## src/rtl/onehot_rr_arbiter_pkg.sv

```systemverilog
// Shared types and constants for the one-hot round-robin arbiter.
// Exposes the default requester count, index width and arbiter state type.
package arb_pkg;

    localparam int ARB_N     = 8;
    localparam int ARB_IDX_W = $clog2(ARB_N);

    typedef enum logic {
        ARB_IDLE,
        ARB_GRANT
    } arb_state_t;

endpackage

```

## src/rtl/onehot_rr_arbiter_if.sv

```systemverilog
// Request/grant bundle between requesters and the round-robin arbiter.
// req/rel flow into the arbiter; grant/grant_en/busy flow out of it.
interface onehot_rr_arbiter_if #(
    parameter int N = 8
);

    logic [N-1:0] req;
    logic         rel;
    logic [N-1:0] grant;
    logic         grant_en;
    logic         busy;

    modport slave (
        input  req,
        input  rel,
        output grant,
        output grant_en,
        output busy
    );

    modport master (
        output req,
        output rel,
        input  grant,
        input  grant_en,
        input  busy
    );

endinterface

```

## src/rtl/onehot_rr_arbiter_rr_pick.sv

```systemverilog
// Combinational round-robin pick: first set bit of (req & ~mask) from ptr.
// Ports: req_i, mask_i, ptr_i in; hit_o, sel_onehot_o, sel_idx_o out.
module rr_pick
    import arb_pkg::*;
#(
    parameter int N     = ARB_N,
    parameter int IDX_W = $clog2(N)
) (
    input  logic [N-1:0]     req_i,
    input  logic [N-1:0]     mask_i,
    input  logic [IDX_W-1:0] ptr_i,
    output logic             hit_o,
    output logic [N-1:0]     sel_onehot_o,
    output logic [IDX_W-1:0] sel_idx_o
);

    logic [N-1:0]   cand;
    logic [2*N-1:0] dbl;
    logic [N-1:0]   rot;
    logic [IDX_W-1:0] rot_idx;
    logic [IDX_W:0]   sum;

    always_comb begin
        cand = req_i & ~mask_i;
        // rot[j] = cand[(j + ptr) mod N], so bit 0 is the top-priority slot
        dbl  = {cand, cand} >> ptr_i;
        rot  = dbl[N-1:0];
        hit_o = |rot;
        rot_idx = '0;
        for (int i = N - 1; i >= 0; i--) begin
            if (rot[i]) rot_idx = IDX_W'(i);
        end
        sum = {1'b0, rot_idx} + {1'b0, ptr_i};
        if (sum >= (IDX_W+1)'(N)) sum = sum - (IDX_W+1)'(N);
        sel_idx_o = sum[IDX_W-1:0];
        sel_onehot_o = hit_o ? (N'(1) << sel_idx_o) : '0;
    end

endmodule

```

## src/rtl/onehot_rr_arbiter.sv

```systemverilog
// Round-robin arbiter with registered one-hot grant and enable strobe.
// Ports: clk, rst (async high); bus (slave): req, rel in; grant, grant_en, busy out.
module onehot_rr_arbiter
    import arb_pkg::*;
#(
    parameter int N        = ARB_N,
    parameter int HOLD_MAX = 16,
    parameter int CNT_W    = 5
) (
    input  logic                 clk,
    input  logic                 rst,
    onehot_rr_arbiter_if.slave   bus
);

    localparam int IDX_W = $clog2(N);

    arb_state_t       state_q, state_d;
    logic [IDX_W-1:0] ptr_q, ptr_d;
    logic [IDX_W-1:0] own_q, own_d;
    logic [CNT_W-1:0] hold_q, hold_d;
    logic [N-1:0]     grant_q, grant_d;

    logic [IDX_W-1:0] nxt_ptr;
    logic [IDX_W-1:0] srch_ptr;
    logic [N-1:0]     mask;
    logic             in_grant;
    logic             timeout;
    logic             end_c;
    logic             hit;
    logic [N-1:0]     sel_oh;
    logic [IDX_W-1:0] sel_idx;

    assign in_grant = (state_q == ARB_GRANT);
    assign nxt_ptr  = (own_q == IDX_W'(N - 1)) ? '0 : own_q + 1'b1;
    assign timeout  = (HOLD_MAX != 0) && (hold_q == CNT_W'(HOLD_MAX));
    assign end_c    = bus.rel | ~bus.req[own_q] | timeout;

    // In GRANT the search starts past the owner and excludes it, so a
    // released or timed-out owner can never be regranted on the same edge.
    assign srch_ptr = in_grant ? nxt_ptr : ptr_q;
    assign mask     = in_grant ? grant_q : '0;

    rr_pick #(
        .N     (N),
        .IDX_W (IDX_W)
    ) u_pick (
        .req_i        (bus.req),
        .mask_i       (mask),
        .ptr_i        (srch_ptr),
        .hit_o        (hit),
        .sel_onehot_o (sel_oh),
        .sel_idx_o    (sel_idx)
    );

    always_comb begin
        state_d = state_q;
        ptr_d   = ptr_q;
        own_d   = own_q;
        hold_d  = hold_q;
        grant_d = grant_q;
        unique case (state_q)
            ARB_IDLE: begin
                if (hit) begin
                    state_d = ARB_GRANT;
                    grant_d = sel_oh;
                    own_d   = sel_idx;
                    hold_d  = CNT_W'(1);
                end
            end
            ARB_GRANT: begin
                if (!end_c) begin
                    if (hold_q != '1) hold_d = hold_q + 1'b1;
                end else begin
                    ptr_d = nxt_ptr;
                    if (hit) begin
                        grant_d = sel_oh;
                        own_d   = sel_idx;
                        hold_d  = CNT_W'(1);
                    end else begin
                        state_d = ARB_IDLE;
                        grant_d = '0;
                        hold_d  = '0;
                    end
                end
            end
            default: begin
                state_d = ARB_IDLE;
                grant_d = '0;
                hold_d  = '0;
            end
        endcase
    end

    always_ff @(posedge clk or posedge rst) begin
        if (rst) begin
            state_q <= ARB_IDLE;
            ptr_q   <= '0;
            own_q   <= '0;
            hold_q  <= '0;
            grant_q <= '0;
        end else begin
            state_q <= state_d;
            ptr_q   <= ptr_d;
            own_q   <= own_d;
            hold_q  <= hold_d;
            grant_q <= grant_d;
        end
    end

    assign bus.grant    = grant_q;
    assign bus.grant_en = in_grant;
    assign bus.busy     = in_grant;

endmodule
```

## src/flat_wrapper.sv

```systemverilog
// flat-port wrapper written by rule: the top's interface ports become plain ports
module onehot_rr_arbiter_flat import arb_pkg::*;
#(
    parameter int N        = ARB_N,
    parameter int HOLD_MAX = 16,
    parameter int CNT_W    = 5
)
  (clk, rst, bus_req, bus_rel, bus_grant, bus_grant_en, bus_busy);
  onehot_rr_arbiter_if #(.N(N)) bus_i ();
  input  logic clk;
  input  logic rst;
  input wire logic [$bits(bus_i.req)-1:0] bus_req;
  input wire logic [$bits(bus_i.rel)-1:0] bus_rel;
  output wire logic [$bits(bus_i.grant)-1:0] bus_grant;
  output wire logic [$bits(bus_i.grant_en)-1:0] bus_grant_en;
  output wire logic [$bits(bus_i.busy)-1:0] bus_busy;
  assign bus_i.req = bus_req;
  assign bus_i.rel = bus_rel;
  assign bus_grant = bus_i.grant;
  assign bus_grant_en = bus_i.grant_en;
  assign bus_busy = bus_i.busy;
  onehot_rr_arbiter #(.N(N), .HOLD_MAX(HOLD_MAX), .CNT_W(CNT_W)) u_core (.clk(clk), .rst(rst), .bus(bus_i));
endmodule
```

## config.mk

```make
export PLATFORM = asap7
export DESIGN_NAME = onehot_rr_arbiter_flat
export DESIGN_NICKNAME = d
export VERILOG_FILES = /design/src/rtl/onehot_rr_arbiter_pkg.sv /design/src/rtl/onehot_rr_arbiter_if.sv /design/src/rtl/onehot_rr_arbiter_rr_pick.sv /design/src/rtl/onehot_rr_arbiter.sv /design/src/flat_wrapper.sv
export SDC_FILE = /design/constraint.sdc
export NUM_CORES = 1
export LEC_CHECK = 0
export ABC_AREA = 1
export BUFFER_PORTS_ARGS = -buffer_cell BUFx2_ASAP7_75t_R
export CORE_MARGIN = 1.5
export CORE_UTILIZATION = 45
export CORNER = BC
export DETAILED_ROUTE_END_ITERATION = 8
export HOLD_SLACK_MARGIN = 10.0
export PLACE_DENSITY = 0.78
export SYNTH_ARGS = -nofsm -noshare
export SYNTH_HDL_FRONTEND = slang
export SYNTH_SLANG_ARGS = --single-unit
```

## constraint.sdc

```tcl
# times in ps, capacitances in fF
create_clock -name clk -period 360 [get_ports clk]
set_input_delay 72 -clock clk [delete_from_list [all_inputs] [get_ports clk]]
set_output_delay 72 -clock clk [all_outputs]
set_load 0.5 [all_outputs]
```

==> results.toml, run 1 <==
[status]
outcome = "completed"

[synth]
post-synth-top-area-cell = "DFFASRHQNx1"
seq_area_frac_synth = 0.211
ys_ff_latch = 20
ys.flop_type = "DFFASRHQNx1"
avgSynthCellArea_um2 = 0.125
post_synth_num_cell_types = 32
synth_top_area_share = 0.211
synth_area_um2 = 35.9
async_flop_share = 1.00
ys_top_cells_by_count = "OAI21x1 (50), NAND2x1 (48), AOI21x1 (33)"
yosys_warnings = 1
yosysMostFrequentCell = "OAI21x1"
netlist_instances = 287
synthTopCellsByArea = "DFFASRHQNx1 (21%), OAI21x1 (16%), NAND2x1 (12%)"

[floorplan]
die_y_um = 11.9
die-area_um2 = 142
rows = 32
pin_count = 21
initial_core_util = 0.467
coreArea_um2 = 77.0
die_w_um = 11.9

[timing]
skew_ps = 3.34
hold_ws_ps = 48.4
slew_violations = 0
slew-limit-headroom = 0.607
final-hold-violation-count = 0
finalSetupViolations = 0
fin_crit_sh = 0.974
tns_ps = 0
finalCriticalPeriod_ps = 351
max_slew.worst_pin.slew_ps = 126
fmax_ghz = 2.85

[worst_setup_path]
end_kind = "flop"
crit_fanout = 7
required_ps = 383
crit_path_end = "u_core.bus.grant[0]"
timing.rr.start = "u_core.bus.busy"
regToRegSetupSlack_ps = 9
critPathLaunch = "u_core.bus.busy"
worstSetupPathType = "reg2reg"
critPathLaunchType = "flop"
r2r_end = "u_core.bus.grant[0]"
rr_worst_depth = 16
arrival_ps = 374

[route]
detail_route.wl_per_cell_um = 1.69
dr_wl_m4_um = 58
wl_m2_um = 265
vias = 2681
drc = 0
wl_um = 709
wl_m3_um = 376
drtIter0Drc = 44
antenna_left = 0
dr.pass1.iters = 3
vias_per_cell = 6.40

[cells_and_area]
multi_input_area_um2 = 24.8
antenna_cells = 0
regArea_um2 = 7.58
final_cells = 419
drive_above_1_share = 0.304
areaGrowthSynthToFinish_pct = 17.0
final_util = 0.546
fillers = 404
fin_nets = 368

[global_route]
grt_pass1_wl_um = 1150
busiest_layer = "M2"
grtUsagem3 = 0.131
first_global_vias = 2504
m2_usage = 0.145
grtUsagem4 = 0.0149
grt_max_degree = 21
track_usage = 0.0616
grt_remaining_overflow = 0

[place]
dp.cells = 396
dpl.hpwl_um = 573
gp_congestion = 0.537
io_buffers = 20

[cts]
clock_sinks = 20
clkSlewWorstSetupHoldPaths_ps = 27
root_buffer = "BUFx2"
cts_tree = "built"
cts_hold_buffers = 0
clk_latency_ps = 35
h-tree-depth = 1
clk_path_buf_depth = 2
cts-buffers-inserted = 3

[flow_run]
maxCapViolations = 0

[hold_path]
hold_path.class = "reg2reg"
layout by cell type (no fill, tap or decap), types with 3 or more instances in the layout:
master       count
NAND2x1         45
BUFx2           23
TIEHIx1         20
NOR2x1          20
DFFASRHQNx1     20
BUFx6f           7
AO21x1          12
INVx2            3
BUFx3           28
INVx1           29
AND2x2           4
OAI21x1         50
NOR2x2          17
OA21x2           7
AOI21x1         33
AND3x1           6
NAND2x2          7
XOR2x2           3
NAND3x1          3
metal layers:
layer,vias to the layer above,part of all wire
M7,-,0
M6,0,0
M5,0,0.011
M4,13,0.082
M3,138,0.53
M2,1480,0.37
M1,1050,-
registers in the layout, indices dropped and copies added (netlist names):
signal	cells
u_core.bus.busy	1
u_core.bus.grant	8
u_core.hold_q	5
u_core.own_q	3
u_core.ptr_q	3
cells by family (layout without fill, tap and decap cells):
kind of cell / Yosys count / in the layout / share of synthesized area
other: 1 / 20 / 0.00122
AOI/OAI and AO/OA: 106 / 106 / 0.334
DFF: 20 / 20 / 0.211
xor gates and xnor gates: 6 / 6 / 0.0280
adders and majority gates: 1 / 1 / 0.00568
buffers and inverters: 44 / 93 / 0.108
and+or+nand+nor: 109 / 109 / 0.312
worst min-delay path by stage:
| stage | slack [ps] | end | from | cells after the start |
|---|---|---|---|---|
| final | 48 | u_core.ptr_q[2] | u_core.ptr_q[2] | 2 |
| after global routing | 50 | u_core.ptr_q[2] | u_core.ptr_q[2] | 2 |
| after CTS | 48 | u_core.ptr_q[2] | u_core.ptr_q[2] | 2 |
| after floorplan | 46 | u_core.ptr_q[2] | u_core.ptr_q[2] | 2 |
| after detailed placement | 48 | u_core.ptr_q[2] | u_core.ptr_q[2] | 2 |
| after global placement | 48 | u_core.ptr_q[2] | u_core.ptr_q[2] | 2 |
timing repair:
item                       4_1_cts  5_1_grt
setup buffers                    2       18
pin swaps                        0       21
gates cloned                     0        1
resized for setup                1        7
setup endpoints to repair        4        8
area by class of cell:
type / instances / share of cell area
Tie cell: 20 / 0.0208
Inverter: 34 / 0.0395
Sequential cell: 20 / 0.180
Timing Repair Buffer: 55 / 0.117
Clock inverter: 1 / 0.00173
Clock buffer: 3 / 0.00520
Tap cell: 64 / 0.0444
Multi-Input combinational cell: 222 / 0.591
stage by stage:
stage	setup slack [ps]	area [um2]
2_1_floorplan	9.58	36.8
3_3_place_gp	6.81	39.4
3_5_place_dp	2.47	39.4
4_1_cts	1.58	40.0
5_1_grt	-1.08	42.0
6_report	9.42	42.0
critical path: stages (launching register included):
cell         delay [ps]
DFFASRHQNx1          55
BUFx6f               21
NOR2x2               15
BUFx3                22
INVx1                10
AOI21x1              12
OAI21x1              15
AND3x2               25
NOR2x2               13
AOI21x1              12
OAI21x1              11
NAND3x1              19
FAx1                 17
XOR2x2               28
XOR2x2               25
OR2x6                24
OAI21x1               9
Power of run 1 is left out: the tool's default activity adds up to more than one toggle a clock period on the data nets, which glitch-free logic cannot reach.
==> inputs of run 2 (changes only) <==
--- a/config.mk
+++ b/config.mk
@@ -6,13 +6,13 @@
 export NUM_CORES = 1
 export LEC_CHECK = 0
 export ABC_AREA = 1
-export BUFFER_PORTS_ARGS = -buffer_cell BUFx2_ASAP7_75t_R
 export CORE_MARGIN = 1.5
 export CORE_UTILIZATION = 45
 export CORNER = BC
 export DETAILED_ROUTE_END_ITERATION = 8
+export DONT_BUFFER_PORTS = 1
 export HOLD_SLACK_MARGIN = 10.0
-export PLACE_DENSITY = 0.78
+export PLACE_DENSITY = 0.75
 export SYNTH_ARGS = -nofsm -noshare
 export SYNTH_HDL_FRONTEND = slang
 export SYNTH_SLANG_ARGS = --single-unit
==> results.toml, run 2 (same netlist as run 1, synthesis figures left out) <==
[timing]
fin_crit_sh = 0.974
final-hold-violation-count = 0
hold_ws_ps = 49.2
finalCriticalPeriod_ps = 351
slew-limit-headroom = 0.608
finalSetupViolations = 0
max_slew.worst_pin.slew_ps = 126
fmax_ghz = 2.85
slew_violations = 0
skew_ps = 4.07

[global_route]
grt_pass1_wl_um = 1090
first_global_vias = 2246
grt_remaining_overflow = 0
grt_max_degree = 21
track_usage = 0.0592

[worst_setup_path]
slowest_delay_ps = 52
crit_slowest_cell = "DFFASRHQNx1"
end_kind = "flop"
required_ps = 383
critPathLaunchType = "flop"
path_buf_inv = 4
cpMostUsedCell = "OAI21x1"
crit_chain = "BUFx6f -> BUFx6f -> OAI21x1 -> BUFx6f -> BUFx3 -> AOI21x1 -> OAI21x1 -> AND3x1 -> NOR2x2 -> NOR2x2 -> OAI21x1 -> NAND2x1 -> FAx1 -> XOR2x2 -> XOR2x2 -> OR2x6 -> OAI21x1"
worstSetupPathType = "reg2reg"
path_delay_family = "simple AND/OR/NAND/NOR gates"
arrival_ps = 374
crit_fanout = 6

[floorplan]
rows = 32
die_w_um = 11.9
die_y_um = 11.9
initial_core_util = 0.467
die-area_um2 = 142
pin_count = 21
coreArea_um2 = 77.0

[cts]
cts_tree = "built"
cts-buffers-inserted = 3
clock_sinks = 20
clk_latency_ps = 36
root_buffer = "BUFx2"
clkSlewWorstSetupHoldPaths_ps = 26
cts_hold_buffers = 0
h-tree-depth = 1
clk_path_buf_depth = 2

[route]
antenna_left = 0
vias_per_cell = 6.55
drc = 0
wl_um = 713
drtIter0Drc = 61
vias = 2612
detail_route.wl_per_cell_um = 1.79
wl_m3_um = 375
wl_m2_um = 256
dr.pass1.iters = 2
dr_wl_m4_um = 65

[cells_and_area]
final_util = 0.527
final_cells = 399
largest_register_ffs = 8
antenna_cells = 0
drive_above_1_share = 0.254
multi_input_area_um2 = 24.7
layout_common_cells = "OAI21x1 (50), NAND2x1 (46), AOI21x1 (33)"
fillers = 395
final_common_cell = "OAI21x1"
areaGrowthSynthToFinish_pct = 12.9
fin_nets = 348
regArea_um2 = 7.58

[flow_run]
maxCapViolations = 0

[place]
dp.cells = 374
io_buffers = 0
gp_congestion = 0.553
dpl.hpwl_um = 569

[hold_path]
hold_path.class = "reg2reg"

[status]
outcome = "completed"
==> run 2: worst min-delay path, cell delays in order, from the launching register on <==
cell and delay (ps):
DFFASRHQNx1 44, OA21x2 15, AOI21x1 5
==> run 2: cell type report <==
cell class | count | area share
multi-input cells | 222 | 0.608
well taps | 64 | 0.0460
flip-flops and latches | 20 | 0.187
clock inverters | 1 | 0.00180
inverters | 34 | 0.0409
tie cells | 20 | 0.0216
repair buffers | 35 | 0.0898
clock buffers | 3 | 0.00539
==> run 2: worst paths after layout <==
kind / endpoint / cells after the start / start / slack (ps)
setup / recovery: u_core.bus.grant[1] / 17 / u_core.bus.busy / 9
hold / removal: u_core.ptr_q[2] / 2 / u_core.ptr_q[2] / 49
setup reg to reg: u_core.bus.grant[1] / 17 / u_core.bus.busy / 9
hold reg to reg: u_core.ptr_q[2] / 2 / u_core.ptr_q[2] / 49
max in group asynchronous: u_core.ptr_q[1] / 1 / rst / 288
min in group asynchronous: u_core.hold_q[2] / 1 / rst / 50
==> run 2: stage by stage <==
step	cell area, um2	worst slack [ps]	TNS [ps]
after global placement	37.8	5.79	0
after CTS	38.3	2.10	0
after detailed placement	37.8	1.34	0
after global routing	40.6	-0.751	-1.40
final	40.6	9.41	0
after floorplan	36.8	9.58	0
==> run 2: layer usage <==
layer  track usage  share of wire  vias up
M3           0.122           0.53      139
M5         0.00884          0.024        0
M2           0.136           0.36     1453
M7               0              0        -
M4          0.0192          0.091       10
M6               0              0        0
M1               -              -     1010
==> run 2: repair_timing <==
action                                  4_1_cts  5_1_grt
endpoints found under the setup margin        4        8
gates resized for setup                       1        5
pin swaps                                     0       18
setup buffers                                 1       20
Power of run 2 is left out for the same reason.
==> inputs of run 3 (changes only) <==
==> constraint.sdc (replaced) <==
# times in ps, capacitances in fF
create_clock -name clk -period 360 [get_ports clk]
set_input_delay 18 -clock clk [delete_from_list [all_inputs] [get_ports clk]]
set_output_delay 18 -clock clk [all_outputs]
set_load 0.5 [all_outputs]
==> results.toml, run 3 (same netlist as run 1, synthesis figures left out) <==
[cells_and_area]
layout_common_cells = "OAI21x1 (50), NAND2x1 (46), AOI21x1 (33)"
antenna_cells = 0
multi_input_area_um2 = 24.7
largest_register_ffs = 8
drive_above_1_share = 0.256
areaGrowthSynthToFinish_pct = 13.1
fin_nets = 349
fillers = 393
final_common_cell = "OAI21x1"
regArea_um2 = 7.58
final_cells = 400
final_area_um2 = 40.7

[timing]
max_slew.worst_pin.slew_ps = 126
fin_crit_sh = 0.976
final-hold-violation-count = 0
hold_ws_ps = 7.13
skew_ps = 4.08
slew_violations = 0
tns_ps = 0
fmax_ghz = 2.84
finalCriticalPeriod_ps = 352
slew-limit-headroom = 0.606
finalSetupViolations = 0

[cts]
cts_tree = "built"
clk_path_buf_depth = 2
clkSlewWorstSetupHoldPaths_ps = 29
cts-buffers-inserted = 3
root_buffer = "BUFx2"
clk_latency_ps = 36
clock_sinks = 20
h-tree-depth = 1

[route]
vias = 2547
drc = 0
drtIter0Drc = 77
dr.pass1.iters = 4
vias_per_cell = 6.37
wl_um = 705
antenna_left = 0
detail_route.wl_per_cell_um = 1.76

[global_route]
grt_remaining_overflow = 0
track_usage = 0.0591
grt_max_degree = 21
grt_pass1_wl_um = 1080
first_global_vias = 2246

[floorplan]
die-area_um2 = 142
coreArea_um2 = 77.0
initial_core_util = 0.467
die_y_um = 11.9
die_w_um = 11.9
pin_count = 21
rows = 32

[place]
io_buffers = 0
dpl.hpwl_um = 569
dp.cells = 374
placed_cell_area_um2 = 37.8
gp_congestion = 0.553

[worst_setup_path]
timing.rr.start = "u_core.bus.busy"
critPathLaunchType = "flop"
regToRegSetupSlack_ps = 8
worstSetupPathType = "reg2reg"
end_kind = "flop"
required_ps = 383
slowest_delay_ps = 52
crit_fanout = 6
rr_worst_depth = 17
crit_slowest_cell = "DFFASRHQNx1"
arrival_ps = 375
r2r_end = "u_core.bus.grant[1]"
cpMostUsedCell = "OAI21x1"
crit_chain = "BUFx6f -> BUFx6f -> OAI21x1 -> BUFx6f -> BUFx3 -> AOI21x1 -> OAI21x1 -> AND3x1 -> NOR2x2 -> NOR2x2 -> OAI21x1 -> NAND2x1 -> FAx1 -> XOR2x2 -> XOR2x2 -> OR2x6 -> OAI21x1"

[status]
outcome = "completed"

[hold_path]
hold_path.class = "in2async"

[flow_run]
maxCapViolations = 0
## run 3: changes by cell type in the layout (fill, tap and decap cells not counted)
cell	before	now
BUFx2	3	4
## run 3: final cells by class
cell class / count / area share
clock buffer: 3 / 0.00538
clock inverter: 1 / 0.00179
inverter: 34 / 0.0409
multi-input combinational: 222 / 0.607
sequential: 20 / 0.186
tap: 64 / 0.0459
tie: 20 / 0.0215
timing repair buffer: 36 / 0.0914
## run 3: how the worst max path moves through the flow
stage,depth (start not counted),start,endpoint,slack [ps]
global route,17,u_core.own_q[0],u_core.bus.grant[3],-0.8
finish,17,u_core.bus.busy,u_core.bus.grant[1],8
floorplan,15,u_core.bus.busy,u_core.bus.grant[4],10
global placement,15,u_core.bus.busy,u_core.bus.grant[7],6
CTS,16,u_core.bus.busy,u_core.bus.grant[6],2
detailed placement,14,u_core.own_q[1],u_core.bus.grant[6],1
## run 3: worst max-delay path, delay by kind of cell, from the launching register on
kind	cells	cell delay (ps)
simple gates	5	88
buf+inv	4	64
compound gates	5	59
xor+xnor	2	53
flops	1	52
fa+ha+maj	1	18
## run 3: metal layers
layer  part of all wire  up-vias  track usage  wire [um]
M1                    -     1012            -          -
M5                0.024        0      0.00884         17
M3                 0.52      124        0.122        368
M6                    0        0            0          0
M7                    0        -            0          0
M2                 0.36     1401        0.136        257
M4                0.088       10       0.0192         62
## run 3: timing repair
item / 4_1_cts / 5_1_grt
endpoints found under the setup margin: 4 / 8
gates resized for setup: 1 / 5
hold buffers: 1 / 0
setup buffers: 1 / 20
pin swaps: 0 / 18
endpoints found under the hold margin: 20 / 0
## run 3: metrics by stage
step | setup slack [ps] | utilization
floorplan | 9.58 | -
global placement | 5.79 | 0.491
detailed placement | 1.34 | 0.491
CTS | 2.10 | 0.498
global route | -0.751 | 0.528
finish | 8.50 | 0.528
Power of run 3 is left out for the same reason.
